`src/rtl/seg7_frame_decoder.sv`:
```
// Seven-segment pattern stream to packed BCD frame decoder.
// Collects NUM_DIGITS patterns (MSD first) and holds the frame on a valid/ready port.
module seg7_frame_decoder #(
  parameter int NUM_DIGITS = 4
) (
  input  logic                    clk,
  input  logic                    reset,
  input  logic [6:0]              leds,
  input  logic                    in_first,
  input  logic                    in_valid,
  output logic                    in_ready,
  output logic [4*NUM_DIGITS-1:0] bcd_out,
  output logic [NUM_DIGITS-1:0]   digit_err,
  output logic                    out_err,
  output logic                    out_valid,
  input  logic                    out_ready
);

  localparam int CW = $clog2(NUM_DIGITS + 1);

  typedef enum logic {
    COLLECT = 1'b0,
    HOLD    = 1'b1
  } state_t;

  state_t                  r_state, w_state_n;
  logic [CW-1:0]           r_cnt, w_cnt_n;
  logic [4*NUM_DIGITS-1:0] r_bcd, w_bcd_n;
  logic [NUM_DIGITS-1:0]   r_err, w_err_n;
  logic                    r_valid, w_valid_n;

  logic [3:0]    w_nib;
  logic          w_bad;
  logic          w_acc;
  logic          w_restart;
  logic [CW-1:0] w_k;

  always_comb begin
    w_nib = 4'hF;
    w_bad = 1'b0;
    case (leds)
      7'h3F: w_nib = 4'd0;
      7'h06: w_nib = 4'd1;
      7'h5B: w_nib = 4'd2;
      7'h4F: w_nib = 4'd3;
      7'h66: w_nib = 4'd4;
      7'h6D: w_nib = 4'd5;
      7'h7D: w_nib = 4'd6;
      7'h07: w_nib = 4'd7;
      7'h7F: w_nib = 4'd8;
      7'h6F: w_nib = 4'd9;
      default: begin
        w_nib = 4'hF;
        w_bad = 1'b1;
      end
    endcase
  end

  assign in_ready  = (r_state == COLLECT) && !reset;
  assign w_acc     = in_valid && in_ready;
  assign w_restart = in_first || (r_cnt == '0);
  assign w_k       = in_first ? '0 : r_cnt;

  always_comb begin
    w_state_n = r_state;
    w_cnt_n   = r_cnt;
    w_bcd_n   = r_bcd;
    w_err_n   = r_err;
    w_valid_n = r_valid;
    case (r_state)
      COLLECT: begin
        if (w_acc) begin
          // resync drops whatever partial frame was collected
          if (in_first) begin
            w_bcd_n = '0;
            w_err_n = '0;
          end
          for (int i = 0; i < NUM_DIGITS; i++) begin
            if (CW'(NUM_DIGITS - 1 - i) == w_k) begin
              w_bcd_n[4*i +: 4] = w_nib;
              w_err_n[i]        = w_bad;
            end
          end
          if (w_k == CW'(NUM_DIGITS - 1)) begin
            w_cnt_n   = '0;
            w_state_n = HOLD;
            w_valid_n = 1'b1;
          end else begin
            w_cnt_n = w_k + CW'(1);
          end
        end
      end
      HOLD: begin
        if (r_valid && out_ready) begin
          w_valid_n = 1'b0;
          w_state_n = COLLECT;
        end
      end
      default: w_state_n = COLLECT;
    endcase
  end

  always_ff @(posedge clk or posedge reset) begin
    if (reset) begin
      r_state <= COLLECT;
      r_cnt   <= '0;
      r_bcd   <= '0;
      r_err   <= '0;
      r_valid <= 1'b0;
    end else begin
      r_state <= w_state_n;
      r_cnt   <= w_cnt_n;
      r_bcd   <= w_bcd_n;
      r_err   <= w_err_n;
      r_valid <= w_valid_n;
    end
  end

  assign bcd_out   = r_bcd;
  assign digit_err = r_err;
  assign out_err   = |r_err;
  assign out_valid = r_valid;

  logic w_unused;
  assign w_unused = w_restart;

endmodule

```
`config.mk`:
```
export PLATFORM = asap7
export DESIGN_NAME = seg7_frame_decoder
export DESIGN_NICKNAME = d
export VERILOG_FILES = /design/src/rtl/seg7_frame_decoder.sv
export SDC_FILE = /design/constraint.sdc
export NUM_CORES = 1
export LEC_CHECK = 0
export ABC_AREA = 1
export BUFFER_PORTS_ARGS = -buffer_cell BUFx2_ASAP7_75t_R
export CORE_MARGIN = 2
export CORE_UTILIZATION = 43
export CORNER = TC
export DETAILED_ROUTE_END_ITERATION = 6
export PLACE_DENSITY = 0.66
export SLEW_MARGIN = 25
export SYNTH_ARGS = -nofsm -noshare
export SYNTH_HDL_FRONTEND = slang
export SYNTH_SLANG_ARGS = --single-unit
```
`constraint.sdc`:
```
# times in ps, capacitances in fF
create_clock -name clk -period 300 [get_ports clk]
set_input_delay 60 -clock clk [delete_from_list [all_inputs] [get_ports clk]]
set_output_delay 60 -clock clk [all_outputs]
set_load 3 [all_outputs]
```
Word level (Yosys, flattened, before mapping)
Index checks and enable logic that the tools add are counted.
{"block": "totals", "ram_bits": 0, "latchBits": 0, "reg_bits": 25, "output_inout_bits": 23, "inputBits": 12, "wordCells": 69, "rom_bits": 0, "n_memories": 0}
{"block": "op_classes", "n_eq_ne": 17, "reduce_logical": 17, "n_shift": 0, "n_lt_le_gt_ge": 0, "bitwise_logic": 1, "n_addsub": 1, "div": 0, "multipliers": 0, "mux": 22}
{"operator": "7-bit equality test, second input constant", "count": 7}
{"operator": "4-bit case mux with 10 select lines", "count": 1}
{"operator": "4-bit 2-to-1 mux", "count": 5}
{"operator": "16-bit 2-to-1 mux", "count": 1}
{"operator": "3-bit AND reduction", "count": 5}
{"operator": "7-bit by 3-bit equality test with 1-bit output, second input constant", "count": 2}
{"operator": "1-bit 2-to-1 mux", "count": 11}
{"operator": "10-bit OR reduction", "count": 1}
{"operator": "2-bit nonzero test", "count": 4}
{"operator": "7-bit by 6-bit equality test with 1-bit output, second input constant", "count": 1}
{"operator": "2-bit by 3-bit equality test with 1-bit output, first input constant", "count": 2}
{"operator": "3-bit 2-to-1 mux", "count": 2}
{"operator": "2-bit by 1-bit != test with 1-bit output, second input constant", "count": 2}
{"operator": "1-bit case mux with 2 select lines", "count": 2}
{"operator": "4-bit OR reduction", "count": 1}
{"operator": "3-bit by 1-bit adder with 3-bit output, second input constant", "count": 1}
{"operator": "1-bit by 3-bit equality test with 1-bit output, first input constant", "count": 1}
{"operator": "3-bit by 2-bit equality test with 1-bit output, second input constant", "count": 1}
{"operator": "1-bit logical AND", "count": 3}
{"operator": "3-bit zero test", "count": 1}
{"operator": "2-bit != test, second input constant", "count": 1}
{"operator": "2-bit AND reduction", "count": 1}
{"operator": "1-bit zero test", "count": 1}
{"operator": "1-bit inverter", "count": 1}

Depth between registers and ports, before layout
Gate-level depths: netlist (run 1).
{"block": "logic_depth", "ltp_word": 5, "mapped_depth": 9, "ltp_nobuf": 9}

Worst setup path before layout (run 1)
OpenSTA, ideal clock, no wires.
{"block": "synth_timing", "kind": "in2reg", "startpoint": "in reset", "endpoint": "reg r_err[2], in the netlist digit_err[2]", "path_stages": 9, "path_buffers": 1, "setup_slack_ps": 54.2, "arrival_time_ps": 237.2, "setup_ps": 8.6, "required_ps": 291.4, "cell_sequence": "INVx3 > AND3x1 > BUFx6f > AND2x4 > INVx2 > NAND2x2 > NOR2x1 > INVx1 > OAI21x1"}
{"block": "synth_via", "elab_chain_cells": 4}
{"item": "start: declaration", "line": "7", "text": "input logic reset,"}
{"item": "1-bit zero test (no line)"}
{"item": "1-bit logical AND", "line": "59", "text": "assign in_ready = (r_state == COLLECT) && !reset;"}
{"item": "1-bit logical AND", "line": "60", "text": "assign w_acc = in_valid && in_ready;"}
{"item": "3-bit AND reduction (no line)"}
{"item": "end signal: assignment", "line": "114", "text": "r_err <= w_err_n;"}
{"item": "end: declaration", "line": "29", "text": "logic [NUM_DIGITS-1:0] r_err, w_err_n;"}
No other way between the ends.
A chain may end at the register's enable or synchronous reset.

Worst setup path in the final report (run 1)
{"block": "layout_timing", "startpoint": "reg r_err[2], in the netlist digit_err[2]", "endpoint": "out out_err"}
{"block": "layout_via", "elab_chain_cells": 1}
{"item": "4-bit OR reduction", "line": "121", "text": "assign out_err = |r_err;"}
{"item": "end: declaration", "line": "14", "text": "output logic out_err,"}
No other way between the ends.

==> summary.txt, run 1 <==
Max stage delay cell, worst path - DFFASRHQNx1
synthesized area - 23.9 um2
Max IR drop VDD - 0.00271 V
CP startpoint - digit_err[2]
synthesized flop and latch total - 25
Buf+Inv Stages, Crit Path - 2
crit path kind - flop to output pin
max cap viols - 0
area leader, netlist - DFFASRHQNx1
Finish-stage setup viols - 0
Die X - 11.4 um
Final Wtd Congestion - 0.539
die area - 131 um2
IO Pins - 35
Worst-path clk slew - 41 ps
post-DP HPWL - 361 um
Critical Path Fanout Max - 2
fmax - 3.88 GHz
ratio of cells with drive above 1 in the final layout - 35.3%
R2R Path End - bcd_out[13]
hold endpoint - out_valid
Setup TNS Final - 0 ps
final setup skew - 4.05 ps
DR pass1 iterations - 2
1st-iter DRT viols - 17
Async SR Flop Fraction - 100%
# DRC - 0
hold_sp - out_ready
Worst EP arrival - 198 ps
CP delay by family, top - flip-flops
Worst R2R Setup Slack - 43 ps
vias in the first global route - 1,456
Worst setup EP type - output pin
Leakage - 0.0211 uW
synth warn - 1
Min-Delay Path Class - input pin to flop
Yosys cell types - 25
Overflow after GRT - 0
hold_ws - 29.1 ps
post_cts resized - 0
largest net degree at the start of global routing - 26
Slew Viols, Final - 0
Post-Layout Cell Count - 290
top cells by area, synth - DFFASRHQNx1 (40%), NAND2x1 (8.4%), INVx1 (6.2%), NOR2x2 (5.5%), OAI21x1 (4.9%)
CTS tree - done
drt total wl - 421 um
Site Rows - 26
power per cell area - 14,200 nW/um2
Die Y - 11.4 um
post-synth top area share - 39.7%
final worst-path cycle share - 86.0%
DR vias/cell - 5.34
Mapped Cells - 178
Initial Util - 46.3%
Port-buffer cells - 34
Worst R2R Start - r_cnt[1]
core area - 51.6 um2
diode count - 0
run status - finished clean
Final min period - 258 ps
drt wl/cell - 1.45 um
first-pass GRT wire length - 686 um
post-synthesis sequential area ratio - 39.7%
most common flop cell mapped by yosys - DFFASRHQNx1
WHS Path Cells - 3
CTS Hold Bufs - 0
clk buf depth - 2
final hold vios - 0
clock root buffer - BUFx2
slowest stage delay, CP - 70 ps
GR Util All Layers - 3.94%
Nets - 251
CTS Buf Count - 3
routed via count - 1,548
Worst EP required - 240 ps
Final ANT Viol Nets - 0
FILL cells - 303
RSZ-0062 raised after global routing - no
Clock Sinks - 25
R2R depth - 6
# placed instances - 286
critical path, cell by cell - INVx1, OR4x1, BUFx2
Max-slew headroom - 73.2%
CTS H-tree depth - 1
actual slew at the worst max-slew pin - 85.7 ps
Clock Latency Late Sink - 49 ps
# Post-CTS Setup Buffers - 0
synth-to-layout area growth - 20.4%
Syn Area/Cell - 0.134 um2
critical path startpoint category - flop
-- worst reg2reg max path: stages, from the launching register on --
cell	delay, ps
DFFASRHQNx1	82
INVx1	23
NAND2x1	15
OA211x2	40
NAND2x1	25
INVx1	37
AOI21x1	17
-- cells in the mapped netlist, drive strengths merged, types with 3 or more instances --
master,count
AND2,13
DFFASRHQN,25
NAND2,30
NOR2,22
BUF,3
INV,42
AND3,6
OAI21,10
AO22,4
AOI21,7
AO21,7
-- sequential cells by signal, summed over array words and instances, names as in the netlist --
signal / flops
bcd_out: 16
digit_err: 4
r_cnt: 3
out_valid: 1
r_state: 1
-- logic make-up after synthesis --
group                  count (synthesis)  share of synthesized area, %
flip-flops                            25                          39.7
other                                  1                         0.183
buffers and inverters                 45                          10.6
AND/OR/NAND/NOR                       75                          34.1
AO/OA/AOI/OAI                         32                          15.3
-- report_power, final --
part           internal [uW]  switching (uW)
logic                   86.7             120
registers                139            20.3
clock network           13.7            28.5
-- final cells by class --
type                            count  area, um2  area share [%]
Inverter                           42       1.98            6.90
Tie cell                           25       1.09            3.81
Tap cell                           52       1.52            5.28
Timing Repair Buffer               35       2.57            8.93
Sequential cell                    25       9.48            33.0
Multi-Input combinational cell    107       11.8            41.1
Clock buffer                        4      0.292            1.02
-- per-layer routing --
layer | share of wire (%) | routed length [um] | global-route usage, %
M5 | 3.8 | 16 | 1.69
M2 | 45 | 189 | 9.59
M4 | 7.6 | 32 | 1.28
M6 | 0 | 0 | 0
M3 | 43 | 182 | 6.77
M7 | 0 | 0 | 0
-- worst max-delay path by stage --
stage | cells past startpoint | to | slack (ps)
2_1_floorplan | 9 | digit_err[2] | 54
5_1_grt | 6 | digit_err[3] | 31
6_report | 3 | out_err | 42
3_3_place_gp | 9 | bcd_out[1] | 21
3_5_place_dp | 9 | bcd_out[1] | 20
4_1_cts | 3 | out_err | 39
-- placed cells by master, fill, tap and decap left out, types with 4 or more instances in the layout --
cell type    instances
AOI21x1              7
OAI21x1             10
AND2x4               5
TIEHIx1             25
AND3x1               5
NAND2x1             23
INVx2                6
DFFASRHQNx1         25
AND2x2               8
NOR2x2               9
AO22x2               4
BUFx2               38
NAND2x2              7
AO21x1               7
INVx1               34
NOR2x1              13
-- metrics by stage --
stage | setup slack, ps | area, um2 | utilization (%) | total power (uW)
2_1_floorplan | 54.2 | 24.9 | - | 318
4_1_cts | 39.5 | 28.7 | 55.7 | 414
3_5_place_dp | 20.3 | 28.4 | 55.1 | 374
5_1_grt | 31.3 | 28.7 | 55.7 | 427
6_report | 42.0 | 28.7 | 55.7 | 408
3_3_place_gp | 21.3 | 28.4 | 55.1 | 372
(Power assumes the default switching activity.)
==> inputs of run 2 (changes only) <==
--- a/config.mk
+++ b/config.mk
@@ -8,10 +8,10 @@
 export ABC_AREA = 1
 export BUFFER_PORTS_ARGS = -buffer_cell BUFx2_ASAP7_75t_R
 export CORE_MARGIN = 2
-export CORE_UTILIZATION = 43
+export CORE_UTILIZATION = 56
 export CORNER = TC
 export DETAILED_ROUTE_END_ITERATION = 6
-export PLACE_DENSITY = 0.66
+export PLACE_DENSITY = 0.81
 export SLEW_MARGIN = 25
 export SYNTH_ARGS = -nofsm -noshare
 export SYNTH_HDL_FRONTEND = slang
==> run 2 against run 1 <==
- sequential power is essentially flat
- combinational power is essentially flat
- die area shrank 15%
- largest cell class unchanged
==> summary.txt, run 2 (synthesis gave the netlist of run 1 again) <==
Post-Layout Cell Count - 284 (-2.1%)
first-pass GRT wire length - 695 um (+1.3%)
CP delay by family, top - flip-flops
clk buf depth - 2 (unchanged)
clock root buffer - BUFx2
Max-slew headroom - 71.0% (-2.2 points)
Initial Util - 59.8% (+14 points)
routed via count - 1,558 (+0.65%)
Nets - 251 (unchanged)
max cap viols - 0 (unchanged)
commonest cells after routing, fill and taps aside - BUFx2 (38), INVx1 (34), DFFASRHQNx1 (25), TIEHIx1 (25), NAND2x1 (23)
Largest register FFs - 16 (unchanged)
Overflow after GRT - 0 (unchanged)
slowest stage delay, CP - 83 ps (+13 ps)
CTS Buf Count - 3 (unchanged)
Buf+Inv Stages, Crit Path - 2 (unchanged)
most common cell after layout, fill and taps aside - BUFx2
final setup skew - 4.60 ps (+0.548 ps)
Final Wtd Congestion - 0.511 (-5.2%)
run status - finished clean
die area - 111 um2 (-15%)
drt wl/cell - 1.51 um (+4.1%)
# Post-CTS Setup Buffers - 0 (unchanged)
Placed Area - 28.3 um2 (-0.62%)
crit path kind - flop to flop
Final min period - 261 ps (+3.28 ps)
CTS H-tree depth - 1 (unchanged)
largest net degree at the start of global routing - 26 (unchanged)
Clock Latency Late Sink - 49 ps (about the same)
DR vias/cell - 5.49 (+2.8%)
Min-Delay Path Class - input pin to flop
Clock Sinks - 25 (unchanged)
final worst-path cycle share - 87.1% (+1.1 points)
Port-buffer cells - 34 (unchanged)
synth-to-layout area growth - 19.7%
Worst EP arrival - 292 ps (+94 ps)
CTS Hold Bufs - 0 (unchanged)
1st-iter DRT viols - 13 (-4)
post-DP HPWL - 365 um (+1.1%)
RSZ-0062 raised after global routing - no
Setup TNS Final - 0 ps (unchanged)
Die Y - 10.5 um (-8.0%)
power per cell area - 14,400 nW/um2 (+1.3%)
Die X - 10.5 um (-8.0%)
Site Rows - 23 (-12%)
CTS tree - done
Worst-path clk slew - 41 ps (about the same)
critical path startpoint category - flop
M3 wire len - 210 um (+15%)
Max stage delay cell, worst path - DFFASRHQNx1
GR Util All Layers - 4.76% (+0.82 points)
Max IR drop VDD - 0.00463 V (+71%)
Finish-stage setup viols - 0 (unchanged)
critical path, cell by cell - INVx1, NAND2x1, OA211x2, NAND2x1, INVx1, AOI21x1
# placed instances - 280 (-2.1%)
Leakage - 0.0211 uW (unchanged)
post_cts resized - 0 (unchanged)
Final ANT Viol Nets - 0 (unchanged)
hold_ws - 29.7 ps (+0.629 ps)
IO Pins - 35 (unchanged)
# DRC - 0 (unchanged)
fmax - 3.83 GHz (-1.3%)
Critical Path Fanout Max - 6 (+4)
actual slew at the worst max-slew pin - 92.9 ps (+7.18 ps)
core area - 39.9 um2 (-23%)
Slew Viols, Final - 0 (unchanged)
design area - 28.5 um2 (-0.61%)
diode count - 0 (unchanged)
ratio of cells with drive above 1 in the final layout - 35.3% (unchanged)
M2 WL - 166 um (-12%)
M4 WL - 35 um (+9.4%)
Worst setup EP type - flop
vias in the first global route - 1,467 (+0.76%)
final hold vios - 0 (unchanged)
DR pass1 iterations - 4 (+2)
drt total wl - 429 um (+1.9%)
Worst EP required - 331 ps (+91 ps)
run 2: cell counts in the layout (fill, tap and decap cells not counted):
No cell type changed its count.
run 2: power breakdown:
part           leakage [uW]  switching, uW  total [uW]  internal [uW]
Combinational        0.0167            122         209           86.8
Sequential          0.00408           20.2         159            139
Clock              0.000273           28.8        42.5           13.7
Total                0.0211            171         411            240
run 2: metal layers:
metal | track usage [%] | vias up | part of all wire (%)
M1 | - | 632 | -
M2 | 10.5 | 844 | 39
M3 | 9.63 | 65 | 49
M4 | 1.28 | 17 | 8.2
M5 | 1.65 | 0 | 3.7
M6 | 0 | 0 | 0
M7 | 0 | - | 0
run 2: final timing paths:
path,start,endpoint,slack [ps],cells after the start
setup reg to reg,r_cnt[1],bcd_out[13],39,6
min in group asynchronous,reset,bcd_out[3],36,3
hold reg to reg,bcd_out[11],bcd_out[11],55,1
max in group asynchronous,reset,r_cnt[2],236,3
hold / removal,out_ready,out_valid,30,3
setup / recovery,r_cnt[1],bcd_out[13],39,6
run 2: metrics by stage:
step                setup WS (ps)  total power, uW  util (%)
floorplan                    54.2              318         -
global placement             22.2              372      70.8
detailed placement           20.2              374      70.8
CTS                          39.8              414      71.5
global route                 30.5              427      71.5
finish                       38.7              411      71.5
run 2: worst min-delay path, delay by kind of cell:
kind / cells / cell delay (ps)
AOI/OAI and AO/OA: 1 / 19
buffers and inverters: 1 / 14
and+or+nand+nor: 1 / 9
run 2: area by class of cell:
class	instances	area (um2)
multi-input cells	107	11.8
fillers	228	11.4
flip-flops and latches	25	9.48
repair buffers	35	2.57
inverters	42	1.98
well taps	46	1.34
tie cells	25	1.09
clock buffers	4	0.292
==> inputs of run 3 (changes only) <==
==> constraint.sdc (replaced) <==
# times in ps, capacitances in fF
create_clock -name clk -period 300 [get_ports clk]
set_input_delay 15 -clock clk [delete_from_list [all_inputs] [get_ports clk]]
set_output_delay 15 -clock clk [all_outputs]
set_load 3 [all_outputs]
==> run 3 against run 2 <==
- via count grew 2.2%
- sequential cell count is the same
- critical path depth is the same
- sequential share of layout area shrank 0.25 points
- core utilization grew 0.55 points
- final cell count grew 1.1%
- sequential power is essentially flat
- register-to-register slack gained 8 ps
- routed wire length shrank 0.47%
- setup slack gained 7.8 ps
- first-iteration DRC count grew 38%
- critical path type unchanged
==> summary.txt, run 3 (synthesis gave the netlist of run 1 again) <==
DR pass1 iterations - 2 (-2)
Overflow after GRT - 0 (unchanged)
first-pass GRT wire length - 693 um (-0.29%)
Worst R2R Start - r_cnt[1]
Worst R2R Setup Slack - 47 ps (+8 ps)
CTS tree - done
hold endpoint - r_state
most common cell after layout, fill and taps aside - BUFx2
Initial Util - 59.8% (unchanged)
post_cts resized - 0 (unchanged)
Site Rows - 23 (unchanged)
Clock Sinks - 25 (unchanged)
CTS Hold Bufs - 3 (+3)
GR Util All Layers - 4.83% (+0.069 points)
diode count - 0 (unchanged)
Critical Path Fanout Max - 6 (unchanged)
Final min period - 253 ps (-7.83 ps)
Die Y - 10.5 um (unchanged)
crit path kind - flop to flop
actual slew at the worst max-slew pin - 89.1 ps (-3.79 ps)
power per cell area - 14,300 nW/um2 (-0.99%)
routed via count - 1,592 (+2.2%)
clock network power share - 10.4% (about the same)
CTS Buf Count - 3 (unchanged)
clock root buffer - BUFx2
fmax - 3.95 GHz (+3.1%)
IO Pins - 35 (unchanged)
R2R depth - 6 (unchanged)
switching part of the total - 41.5% (-0.25 points)
post-DP HPWL - 353 um (-3.4%)
commonest cells after routing, fill and taps aside - BUFx2 (41), INVx1 (34), DFFASRHQNx1 (25), TIEHIx1 (25), NAND2x1 (23)
multi-input logic area - 11.8 um2 (unchanged)
Worst setup EP type - flop
drt wl/cell - 1.49 um (-1.5%)
run status - finished clean
CP startpoint - r_cnt[1]
1st-iter DRT viols - 18 (+5)
M4 WL - 28 um (-20%)
core area - 39.9 um2 (unchanged)
Final Wtd Congestion - 0.521 (+1.8%)
FILL cells - 230 (+0.88%)
RSZ-0062 raised after global routing - no
WHS Path Cells - 4 (+1)
max cap viols - 0 (unchanged)
largest net degree at the start of global routing - 26 (unchanged)
Max-slew headroom - 72.2% (+1.2 points)
synth-to-layout area growth - 20.6%
Leakage - 0.0213 uW (+0.97%)
Max IR drop VDD - 0.00508 V (+9.9%)
# DRC - 0 (unchanged)
final setup skew - 4.70 ps (+0.107 ps)
Cell Int Power - 240 uW (+0.20%)
drt total wl - 427 um (-0.47%)
Final ANT Viol Nets - 0 (unchanged)
Clock Latency Late Sink - 50 ps (about the same)
M2 WL - 175 um (+5.4%)
Largest register FFs - 16 (unchanged)
Worst-path clk slew - 41 ps (about the same)
Port-buffer cells - 34 (unchanged)
register area - 9.48 um2 (unchanged)
Reg power frac - 38.8% (about the same)
ratio of cells with drive above 1 in the final layout - 36.1% (+0.81 points)
Slew Viols, Final - 0 (unchanged)
Nets - 254 (+1.2%)
R2R Path End - bcd_out[12]
Worst EP required - 335 ps (+4 ps)
final worst-path cycle share - 84.5% (-2.6 points)
CTS H-tree depth - 1 (unchanged)
hold_sp - out_ready
Setup TNS Final - 0 ps (unchanged)
critical path startpoint category - flop
die area - 111 um2 (unchanged)
vias in the first global route - 1,459 (-0.55%)
Finish-stage setup viols - 0 (unchanged)
final hold vios - 0 (unchanged)
DR vias/cell - 5.55 (+1.1%)
Die X - 10.5 um (unchanged)
clk buf depth - 2 (unchanged)
Worst EP arrival - 288 ps (-4 ps)
# placed instances - 280 (unchanged)
combinational share of power - 50.8% (about the same)
Min-Delay Path Class - input pin to flop
Post-Layout Cell Count - 287 (+1.1%)
M3 wire len - 208 um (-0.95%)
# Post-CTS Setup Buffers - 0 (unchanged)
Sw Pwr - 170 uW (-0.84%)
run 3: cell types whose count changed in the layout (fill, tap and decap cells not counted), sizes merged:
cell,delta
BUF,+3
run 3: power groups by stage:
stage | Clock [uW] | Combinational (uW) | Sequential [uW]
final | 42.7 | 208 | 159
after global routing | 45.0 | 220 | 162
after CTS | 43.2 | 211 | 159
after detailed placement | 0 | 210 | 163
after global placement | 0 | 208 | 163
after floorplan | 0 | 158 | 160
run 3: how the worst max path moves through the flow:
stage	to	slack, ps	depth (start not counted)
CTS	bcd_out[13]	45	6
global placement	bcd_out[13]	47	6
floorplan	bcd_out[12]	69	6
global route	bcd_out[13]	36	6
finish	bcd_out[12]	47	6
detailed placement	bcd_out[13]	45	6
run 3: layer usage:
layer | part of all wire, % | global-route usage, %
M6 | 0 | 0
M7 | 0 | 0
M5 | 3.5 | 1.76
M4 | 6.6 | 1.31
M2 | 41 | 10.7
M3 | 49 | 9.66
run 3: critical path: stages (launching register included):
cell and delay [ps]:
DFFASRHQNx1 82, INVx1 23, NAND2x1 15, OA211x2 40
NAND2x1 25, INVx1 35, AOI21x1 17
run 3: stage by stage:
stage          power, uW  setup WS (ps)  hold slack, ps  cell area, um2  utilization [%]
6_report             410           46.5            2.41            28.8             72.1
5_1_grt              427           35.6            1.83            28.8             72.1
4_1_cts              414           44.6           0.441            28.8             72.1
3_5_place_dp         373           45.2            46.1            28.3             70.8
3_3_place_gp         371           46.6            46.6            28.3             70.8
2_1_floorplan        318           68.8            11.3            24.9                -
run 3: cell type report:
type | instances | area share (%)
clock buffers | 4 | 1.01
inverters | 42 | 6.89
multi-input cells | 107 | 41.0
flip-flops and latches | 25 | 32.9
well taps | 46 | 4.66
tie cells | 25 | 3.80
repair buffers | 38 | 9.68
